<file path="src/rtl/fetch_unit.sv">
// Instruction-fetch stage: owns the PC, drives the instruction ROM and
// fills the IF/ID register, with stall, flush, delayed branches and faults.
module fetch_unit #(
   parameter logic [31:0] RESET_PC   = 32'h0000_0000,
   parameter logic [31:0] EXC_VECTOR = 32'h0000_0100
) (
   input  logic        clk,
   input  logic        rst_n,
   input  logic        stall,
   input  logic        flush,
   input  logic [31:0] flush_pc,
   input  logic        branch_en,
   input  logic [31:0] branch_target,
   input  logic [31:0] rom_instr,
   output logic        rom_ce,
   output logic [31:0] rom_addr,
   output logic [31:0] id_pc,
   output logic [31:0] id_instr,
   output logic        id_valid,
   output logic        fetch_exc,
   output logic [31:0] exc_epc
);

   localparam logic S_IDLE = 1'b0;
   localparam logic S_RUN  = 1'b1;

   logic        state_q, state_d;
   logic [31:0] pc_q, pc_d;
   logic [31:0] id_pc_q, id_pc_d;
   logic [31:0] id_instr_q, id_instr_d;
   logic        id_valid_q, id_valid_d;
   logic        fetch_exc_q, fetch_exc_d;
   logic [31:0] exc_epc_q, exc_epc_d;

   always_comb begin
      state_d     = state_q;
      pc_d        = pc_q;
      id_pc_d     = id_pc_q;
      id_instr_d  = id_instr_q;
      id_valid_d  = id_valid_q;
      fetch_exc_d = 1'b0;
      exc_epc_d   = exc_epc_q;

      if (state_q == S_IDLE) begin
         state_d    = S_RUN;
         pc_d       = RESET_PC;
         id_pc_d    = 32'h0;
         id_instr_d = 32'h0;
         id_valid_d = 1'b0;
      end else begin
         // Stall masks branch_en; ID keeps presenting it until released.
         if (flush) begin
            pc_d = flush_pc;
         end else if (stall) begin
            pc_d = pc_q;
         end else if (branch_en && (branch_target[1:0] != 2'b00)) begin
            pc_d        = EXC_VECTOR;
            fetch_exc_d = 1'b1;
            exc_epc_d   = branch_target;
         end else if (branch_en) begin
            pc_d = branch_target;
         end else begin
            pc_d = pc_q + 32'd4;
         end

         // The delay-slot word is captured even when a branch is taken.
         if (flush) begin
            id_pc_d    = 32'h0;
            id_instr_d = 32'h0;
            id_valid_d = 1'b0;
         end else if (!stall) begin
            id_pc_d    = pc_q;
            id_instr_d = rom_instr;
            id_valid_d = 1'b1;
         end
      end
   end

   always_ff @(posedge clk or negedge rst_n) begin
      if (!rst_n) begin
         state_q     <= S_IDLE;
         pc_q        <= RESET_PC;
         id_pc_q     <= 32'h0;
         id_instr_q  <= 32'h0;
         id_valid_q  <= 1'b0;
         fetch_exc_q <= 1'b0;
         exc_epc_q   <= 32'h0;
      end else begin
         state_q     <= state_d;
         pc_q        <= pc_d;
         id_pc_q     <= id_pc_d;
         id_instr_q  <= id_instr_d;
         id_valid_q  <= id_valid_d;
         fetch_exc_q <= fetch_exc_d;
         exc_epc_q   <= exc_epc_d;
      end
   end

   assign rom_ce    = (state_q == S_RUN);
   assign rom_addr  = pc_q;
   assign id_pc     = id_pc_q;
   assign id_instr  = id_instr_q;
   assign id_valid  = id_valid_q;
   assign fetch_exc = fetch_exc_q;
   assign exc_epc   = exc_epc_q;

endmodule

</file>
<file path="config.mk">
export PLATFORM = ihp-sg13g2
export DESIGN_NAME = fetch_unit
export DESIGN_NICKNAME = d
export VERILOG_FILES = /design/src/rtl/fetch_unit.sv
export SDC_FILE = /design/constraint.sdc
export NUM_CORES = 1
export LEC_CHECK = 0
export BUFFER_PORTS_ARGS = -buffer_cell sg13g2_buf_2
export CELL_PAD_IN_SITES_DETAIL_PLACEMENT = 1
export CELL_PAD_IN_SITES_GLOBAL_PLACEMENT = 2
export CORE_UTILIZATION = 30
export CTS_BUF_LIST = sg13g2_buf_8
export CTS_CLUSTER_SIZE = 4
export DETAILED_ROUTE_END_ITERATION = 8
export PLACE_DENSITY_LB_ADDON = 0.1
export SYNTH_ARGS = -nofsm -noshare
export SYNTH_HDL_FRONTEND = slang
export SYNTH_SLANG_ARGS = --single-unit
</file>
<file path="constraint.sdc">
create_clock -name clk -period 1.4 [get_ports clk]
set_input_delay 0.07 -clock clk [delete_from_list [all_inputs] [get_ports clk]]
set_output_delay 0.07 -clock clk [all_outputs]
set_load 0.03 [all_outputs]
</file>
==> summary.txt, run 1 <==
Logic synthesis
  • Mapped cell area: about 12000 um^2
  • Warnings, synthesis: 1
  • Post-Synthesis Cells: 717
  • Top post-synthesis cells by area: dfrbpq_1 53%, nand2_1 9.6%, a21oi_1 8.1%
  • Netlist cell types: 34
  • Synth Flop Type: dfrbpq_1
  • Mapped Avg Cell Area: 16.8 um^2
  • Post-synthesis sequential area ratio: 0.532
  • Most common cell in the netlist: nand2_1
  • Post-synth top area share: 0.532
  • FF+latch count, synth: 131
  • Most area-hungry cell type in the Yosys netlist: dfrbpq_1
  • Post-synth top cells: 160 x nand2_1, 131 x dfrbpq_1, 108 x a21oi_1
  • Syn nets: 818

Min path
  • Hold Crit Class: primary input to flop

Cells and area
  • ANT cells: 0
  • Nets: 1271
  • Share of cells above drive strength 1: 0.274
  • Final Util: 0.438
  • Area grow syn2layout: 42.8%

Detailed routing
  • Drc violations: 0
  • DR pass1 iterations: 5
  • Via count: 6925
  • 1st-iter DRT viols: 359
  • Routed Antenna Nets: 0
  • DR WL/cell: between 30 and 40 um
  • Routed wire length: 39800 um
  • Vias/cell: 5.91

Timing
  • Fmax: 760 MHz
  • Setup WS post-layout: 0.0834 ns
  • Hold slack: 0.0261 ns
  • Final worst path period share: 0.940
  • RSZ-0062 raised after global routing: no
  • Slew Limit Fails: 0
  • Worst-Margin Slew: 0.276 ns
  • Tmin final: 1.32 ns
  • Max-fanout violation count: 1
  • Slew headroom: 0.890
  • Setup Viol. Count Final: 0
  • Fin. Hold Viols: 0
  • Setup Skew: 0.00742 ns
  • Setup TNS: 0 ns

Worst setup path
  • CP max FO: 8
  • Crit. End Element: flop
  • Crit Path Class: primary input to flop
  • Critical Path Start Type: primary input
  • Critical Path, Cell by Cell: dlygate4sd3_1 > buf_2 > nor2_1 > buf_1 > buf_2 > buf_1 > a21oi_1 > nor2_1 > o21ai_1 > a22oi_1
  • Slowest cell delay on critical path: 0.36 ns
  • CP Data Required Time: about 1.6 ns
  • Arrival time worst endpoint: 1.49 ns
  • Critical-path top delay cell: dlygate4sd3_1

Global route
  • Vias in the first global route: between 7000 and 8000
  • Initial antenna violation count: 0
  • Pin count of the biggest net entering global routing: 17
  • GRT overflow: 0
  • GRT Util Overall: 0.0942
  • First-pass GRT wire length: approximately 59000 um

Power and ir drop
  • LEAKAGE: 1.40 uW
  • PD cells: 633 nW/um^2
  • VDD IR max: 15300 uV
  • Design Power: approximately 11000 uW

Clock network
  • CTS Buf Count: 49
  • Worst skew pair latency: 0.30 ns
  • Clock Tree Root: buf_8
  • CTS tree: done
  • CTS clk-pin slew, worst paths: 0.02 ns
  • Htree depth: 5
  • Deepest clock path buffer count: 3
  • CTS Sinks: 131

Floorplan
  • Die area: 55500 um^2
  • Core area: 39300 um^2
  • Die height: 236 um
  • Row count: 52
  • Initial core utilization: 0.307
  • Die W: ~240 um
  • Ports: 232
  • N_taps: 0

Run status
  • Failing checks: fanout limit
  • Status: finished, violations left

Placed design
  • Port bufs: 231
  • RePlAce Congestion: 0.556
  • Place WS: 0.0607 ns
  • Dpl hpwl: around 32000 um

Job
  • Number of max-cap violations: 0
## per-layer routing
layer | GRT usage | wire [um] | vias to the layer above
Metal1 | - | - | 3499
Metal2 | 0.218 | 19800 | 3313
Metal3 | 0.162 | 19100 | 113
Metal4 | 0.00149 | 925 | 0
Metal5 | 0 | 0 | -
## registers in the layout, indices dropped and copies added, names as in the netlist
signal	flops
id_instr	32
id_valid	1
rom_addr	32
id_pc	32
rom_ce	1
fetch_exc	1
exc_epc	32
## cell families after synthesis
family	Yosys count	share of synthesized area
other	1	0.000601
AND/OR/NAND/NOR	279	0.194
multiplexers	33	0.0496
buffers and inverters	84	0.0654
XOR/XNOR	8	0.00962
AO/OA/AOI/OAI	181	0.149
flip-flops	131	0.532
## layout by cell type, fill, tap and decap left out, types with 8 or more instances in the layout
master	Yosys	routed
mux2_1	33	33
nand3_1	21	21
dfrbpq_1	131	131
a21oi_1	108	108
a21o_1	8	8
and2_1	12	12
inv_1	19	22
nor3_1	16	14
nand4_1	12	12
a221oi_1	18	18
nor2_1	25	25
buf_8	7	51
a22oi_1	13	13
nand2_1	160	160
buf_2	6	254
buf_1	43	124
dlygate4sd3_1	0	82
o21ai_1	34	34
## timing repair
item / 4_1_cts / 5_1_grt
resized for setup: 0 / 7
hold endpoints to repair: 82 / 0
setup endpoints to repair: 0 / 8
setup buffers: 0 / 3
hold buffers: 82 / 0
## worst max-delay path, delay by kind of cell
kind	cells	cell delay [ns]
AND/OR/NAND/NOR	2	0.26
buffers and inverters	5	0.90
AO/OA/AOI/OAI	3	0.27
## area by class of cell
cell class | instances | area (um^2)
clock buffers | 49 | 1160
clock inverters | 3 | 16.3
fillers | 2746 | 22100
inverters | 20 | 111
multi-input cells | 501 | 4880
flip-flops and latches | 131 | 6420
tie cells | 1 | 7.26
repair buffers | 466 | 4650
## where the power goes
part	switching (uW)	internal, uW
Combinational	860	620
Clock	1270	2560
Sequential	128	5470
Total	2260	8650
## through the flow
stage          cells  cell area (um^2)
2_1_floorplan    717             12100
3_3_place_gp    1034             14700
3_5_place_dp    1034             14700
4_1_cts         1168             17200
5_1_grt         1171             17200
6_report        1171             17200
## worst paths after layout
check	from	end	slack, ns	cells past startpoint
worst min register to register	id_pc[0]	id_pc[0]	0.30	2
worst max register to register	rom_addr[11]	rom_addr[25]	0.08	6
max in group asynchronous	rst_n	exc_epc[8]	0.81	3
min in group asynchronous	rst_n	exc_epc[25]	0.04	1
worst max-delay path	branch_target[0]	rom_addr[29]	0.08	10
worst min-delay path	flush_pc[4]	rom_addr[4]	0.03	3
Note: power is estimated with default switching activity, not from simulation.
==> run 2, diff against run 1 <==
Clock period 1.4 ns to 1.2 ns, I/O delays scaled along.
==> run 2 against run 1 <==
Net effect:
- the run ends with fanout limit, setup timing unresolved
- routed wire length grew 2.7%
- flip-flop and latch count stayed put
- design area up 2.8%
- power increased by 18%
- via count rose by 0.17%
- hold slack got worse by 0.0082 ns
- largest cell class unchanged
==> summary.txt, run 2 (synthesis gave the netlist of run 1 again) <==
Timing
  • Setup Viol. Count Final: 7
  • Fmax: between 800 and 900 MHz
  • Max-fanout violation count: 1
  • RSZ-0062 raised after global routing: yes
  • Hold slack: 0.0179 ns
  • Slew headroom: 0.892
  • Final worst path period share: 1.04
  • Tmin final: 1.25 ns
  • Setup WS post-layout: -0.0470 ns
  • Worst-Margin Slew: 0.270 ns
  • Slew Limit Fails: 0
  • Fin. Hold Viols: 0
  • Setup Skew: between 0.009 and 0.01 ns

Power and ir drop
  • Sw frac: 0.209
  • LEAKAGE: 1.38 uW
  • Int Pwr: 10100 uW
  • NetSw: 2680 uW
  • PD cells: 724 nW/um^2
  • Sequential share of power: 0.510
  • Comb pwr share: 0.137
  • Clk pwr share: 0.353
  • VDD IR max: 16700 uV

Floorplan
  • Row count: 52
  • Core area: 39300 um^2
  • Ports: roughly 230
  • Die W: 236 um
  • Die height: 236 um
  • Die area: 55500 um^2
  • Initial core utilization: 0.307
  • N_taps: 0

Global route
  • Initial antenna violation count: 0
  • Pin count of the biggest net entering global routing: 17
  • GRT Util Overall: 0.0967
  • Vias in the first global route: 7718
  • First-pass GRT wire length: roughly 60000 um
  • GRT overflow: 0

Cells and area
  • Finished Cell Area: roughly 18000 um^2
  • Most frequent cells in the layout: 266 x buf_2, 156 x nand2_1, 118 x buf_1
  • Layout fillers: 2704
  • ANT cells: 0
  • Nets: 1294
  • Commonest non-fill, non-tap cell in the layout: buf_2
  • Share of cells above drive strength 1: 0.310
  • Area grow syn2layout: 46.8%

Clock network
  • Worst skew pair latency: 0.30 ns
  • CTS Buf Count: 49
  • CTS clk-pin slew, worst paths: 0.03 ns
  • Deepest clock path buffer count: 3
  • CTS tree: done
  • Htree depth: 5
  • Clock Tree Root: buf_8
  • CTS Sinks: ~130

Worst setup path
  • Critical Path, Cell by Cell: nand3_1 > buf_2 > or4_1 > nor3_2 > mux2_1 > a221oi_1
  • CP max FO: 3
  • CP Data Required Time: 1.36 ns
  • Crit. End Element: flop
  • Critical-path top delay cell: or4_1
  • Critical Path Start Type: flop
  • Slowest cell delay on critical path: around 0.21 ns
  • Arrival time worst endpoint: ~1.4 ns
  • Crit Path Class: flop to flop

Detailed routing
  • DR WL/cell: approximately 34 um
  • 1st-iter DRT viols: 264
  • DR pass1 iterations: 4
  • Routed wire length: 40900 um
  • Routed Antenna Nets: 0
  • Drc violations: 0
  • Via count: 6937
  • Vias/cell: between 5 and 6

Placed design
  • Port bufs: 231
  • RePlAce Congestion: 0.556
  • Placed instance area: 14900 um^2
  • Dpl hpwl: 32300 um

Run status
  • Failing checks: fanout limit, setup timing
  • Status: finished, violations left

Job
  • Number of max-cap violations: 0

Min path
  • Hold Crit Class: primary input to flop
run 2: worst paths after layout:
| check | cells past startpoint | endpoint | from | slack, ns |
|---|---|---|---|---|
| hold reg to reg | 2 | id_pc[1] | id_pc[1] | 0.30 |
| setup reg to reg | 6 | rom_addr[25] | rom_addr[7] | -0.05 |
| min in group asynchronous | 2 | exc_epc[19] | rst_n | 0.18 |
| max in group asynchronous | 3 | rom_addr[10] | rst_n | 0.64 |
| hold / removal | 3 | rom_addr[21] | flush_pc[21] | 0.02 |
| setup / recovery | 6 | rom_addr[25] | rom_addr[7] | -0.05 |
run 2: final cells by class:
type | count | area [um^2] | share of cell area
clock buffer | 49 | 1160 | 0.0653
clock inverter | 8 | 43.5 | 0.00246
inverter | 20 | 111 | 0.00625
multi-input combinational | 501 | 4910 | 0.277
sequential | 131 | 6440 | 0.364
tie | 1 | 7.26 | 0.000410
timing repair buffer | 489 | 5040 | 0.284
run 2: layer usage:
| metal | GRT usage | up-vias | routed length (um) |
|---|---|---|---|
| Metal4 | 0 | 0 | 667 |
| Metal3 | 0.162 | 83 | 19200 |
| Metal1 | - | 3534 | - |
| Metal2 | 0.231 | 3320 | 21000 |
| Metal5 | 0 | - | 0 |
run 2: power groups by stage:
stage                     clock network [uW]  registers [uW]  logic [uW]
after detailed placement                   0            6580        1600
after global routing                    4820            6570        1900
after global placement                     0            6570        1580
after CTS                               4580            6540        1770
after floorplan                            0            6920         481
final                                   4520            6540        1760
run 2: stage by stage:
step                      utilization  instances  setup TNS (ns)  total power [uW]  worst slack (ns)
after floorplan                     -        717          -0.179              7400           -0.0923
after global placement          0.379       1046               0              8140           0.00192
after detailed placement        0.379       1046         -0.0652              8170           -0.0332
after CTS                       0.445       1190         -0.0148             12900           -0.0102
after global routing            0.450       1199           -1.05             13300            -0.129
final                           0.450       1199          -0.184             12800           -0.0470
run 2: repair_timing:
action	CTS	global route
pin swaps	8	22
setup buffers	3	11
hold buffers	84	0
resized for setup	2	25
endpoints found under the hold margin	85	0
setup endpoints to repair	7	88
run 2: worst max-delay path, delay by kind of cell (launching register included):
kind            cells  cell delay, ns
flops               1            0.19
buf+inv             1            0.12
compound gates      1            0.13
mux                 1            0.19
simple gates        3            0.48
==> run 3, diff against run 2 <==
Settings changed: CORE_ASPECT_RATIO set to 0.8, SLEW_MARGIN set to 40.
==> run 3 against run 2 <==
Net effect:
- critical path type unchanged
- the flow still finishes with violations (fanout limit, setup timing)
- final cell count rose by 0.42%
- critical endpoint is now rom_addr[16]
- sequential power about the same
- clock skew decreased by 0.0038 ns
- largest cell class unchanged
- power rose by 0.12%
- via count rose by 1.8%
==> summary.txt, run 3 (synthesis gave the netlist of run 1 again) <==
Detailed routing
  • Via count: 7059
  • Drc violations: 0
  • Vias/cell: approximately 5.9
  • DR pass1 iterations: 4
  • 1st-iter DRT viols: 267
  • Routed wire length: 41100 um
  • Routed Antenna Nets: 0
  • DR WL/cell: 34.1 um

Worst setup path
  • R2R depth: 8
  • Critical-path top delay cell: dfrbpq_2
  • Crit. End Element: flop
  • RR Endpoint: rom_addr[16]
  • CP most frequent cell: buf_8
  • Critical Path, Cell by Cell: nand3_1 > buf_4 > buf_8 > nor4_2 > buf_8 > nand4_1 > xor2_1 > o21ai_1
  • Critical Path Start Type: flop
  • Crit Path Class: flop to flop
  • FF-to-FF Start: rom_addr[3]
  • Slowest cell delay on critical path: 0.20 ns
  • Flop-to-flop setup slack: -0.09 ns
  • Arrival time worst endpoint: 1.46 ns
  • CP max FO: 7
  • CP Data Required Time: 1.37 ns

Clock network
  • CTS Sinks: 131
  • Htree depth: 5
  • Deepest clock path buffer count: 3
  • CTS clk-pin slew, worst paths: 0.03 ns
  • CTS tree: done
  • CTS Buf Count: 49
  • Clock Tree Root: buf_8
  • Worst skew pair latency: 0.30 ns

Timing
  • Slew headroom: 0.896
  • Fmax: around 770 MHz
  • Max-fanout violation count: 1
  • Setup WS post-layout: -0.0929 ns
  • Final worst path period share: 1.08
  • Setup Viol. Count Final: 13
  • Slew Limit Fails: 0
  • RSZ-0062 raised after global routing: yes
  • Fin. Hold Viols: 0
  • Tmin final: 1.29 ns
  • Setup Skew: 0.00597 ns
  • Worst-Margin Slew: 0.261 ns

Placed design
  • Place WS: -0.0764 ns
  • RePlAce Congestion: ~0.54
  • Dpl hpwl: 32800 um
  • Port bufs: approximately 230
  • Placed instance area: 15000 um^2

Job
  • Number of max-cap violations: 0

Floorplan
  • Die height: ~210 um
  • N_taps: 0
  • Die area: roughly 56000 um^2
  • Die W: 259 um
  • Ports: 232
  • Initial core utilization: 0.304
  • Core area: 39700 um^2
  • Row count: 47

Global route
  • Pin count of the biggest net entering global routing: 17
  • GRT Util Overall: 0.0971
  • Vias in the first global route: 7807
  • Initial antenna violation count: 0
  • GRT overflow: 0
  • First-pass GRT wire length: ~60000 um

Min path
  • Hold Crit Class: primary input to flop
  • Min-delay src: flush_pc[15]
  • Hold depth: 3
  • Hold Path End: rom_addr[15]

Cells and area
  • Nets: 1300
  • Commonest non-fill, non-tap cell in the layout: buf_2
  • Most frequent cells in the layout: 263 x buf_2, 158 x nand2_1, 122 x buf_1
  • Finished Cell Area: 17800 um^2
  • Area grow syn2layout: 47.7%
  • ANT cells: 0
  • Share of cells above drive strength 1: 0.309

Power and ir drop
  • VDD IR max: 10400 uV
  • PD cells: 720 nW/um^2
  • LEAKAGE: 1.40 uW

Run status
  • Status: finished, violations left
  • Failing checks: fanout limit, setup timing
run 3: how the worst max path moves through the flow:
stage,from,endpoint,slack (ns),depth (start not counted)
after global placement,rom_addr[21],rom_addr[31],-0.14,5
after floorplan,rom_addr[8],rom_addr[25],-0.09,6
after detailed placement,rom_addr[4],rom_addr[26],-0.08,7
after CTS,rom_addr[16],rom_addr[31],-0.04,6
after global routing,rom_addr[4],rom_addr[17],-0.16,8
final,rom_addr[3],rom_addr[16],-0.09,8
run 3: timing repair:
action,4_1_cts,5_1_grt
gates resized for setup,4,19
hold buffers,86,0
setup buffers,6,7
endpoints found under the hold margin,87,0
setup endpoints to repair,14,38
pin swaps,15,10
run 3: critical path: cells and delay by family (launching register included):
| kind | cells | cell delay [ns] |
|---|---|---|
| DFF | 1 | 0.20 |
| AOI/OAI and AO/OA | 1 | 0.10 |
| xor gates and xnor gates | 1 | 0.13 |
| buffers and inverters | 3 | 0.33 |
| and+or+nand+nor | 3 | 0.40 |
run 3: per-stage QoR:
stage / setup TNS (ns) / total power [uW] / hold WS [ns] / std cells / util
final: -0.489 / 12800 / 0.0260 / 1204 / 0.449
after global routing: -2.04 / 13300 / 0.00386 / 1204 / 0.449
after CTS: -0.103 / 12900 / 0.00595 / 1198 / 0.445
after detailed placement: -0.410 / 8200 / 0.242 / 1050 / 0.378
after global placement: -0.299 / 8160 / 0.238 / 1049 / 0.378
after floorplan: -0.179 / 7400 / 0.157 / 717 / -
run 3: layer usage:
layer / global-route usage / wire, um / part of all wire
Metal2: 0.247 / 22500 / 0.55
Metal3: 0.152 / 17900 / 0.44
Metal4: 0.000479 / 750 / 0.018
Metal5: 0 / 0 / 0
run 3: report_power, final:
group | internal [uW] | total (uW) | switching [uW]
sequential | 6400 | 6540 | 147
clock | 3000 | 4510 | 1510
combinational | 758 | 1780 | 1030
total | 10200 | 12800 | 2680
run 3: final cells by class:
type / instances / area, um^2
sequential: 131 / 6440
timing repair buffer: 495 / 5130
clock inverter: 7 / 38.1
clock buffer: 49 / 1160
inverter: 20 / 111
fill: 2755 / 21900
tie: 1 / 7.26
multi-input combinational: 501 / 4940
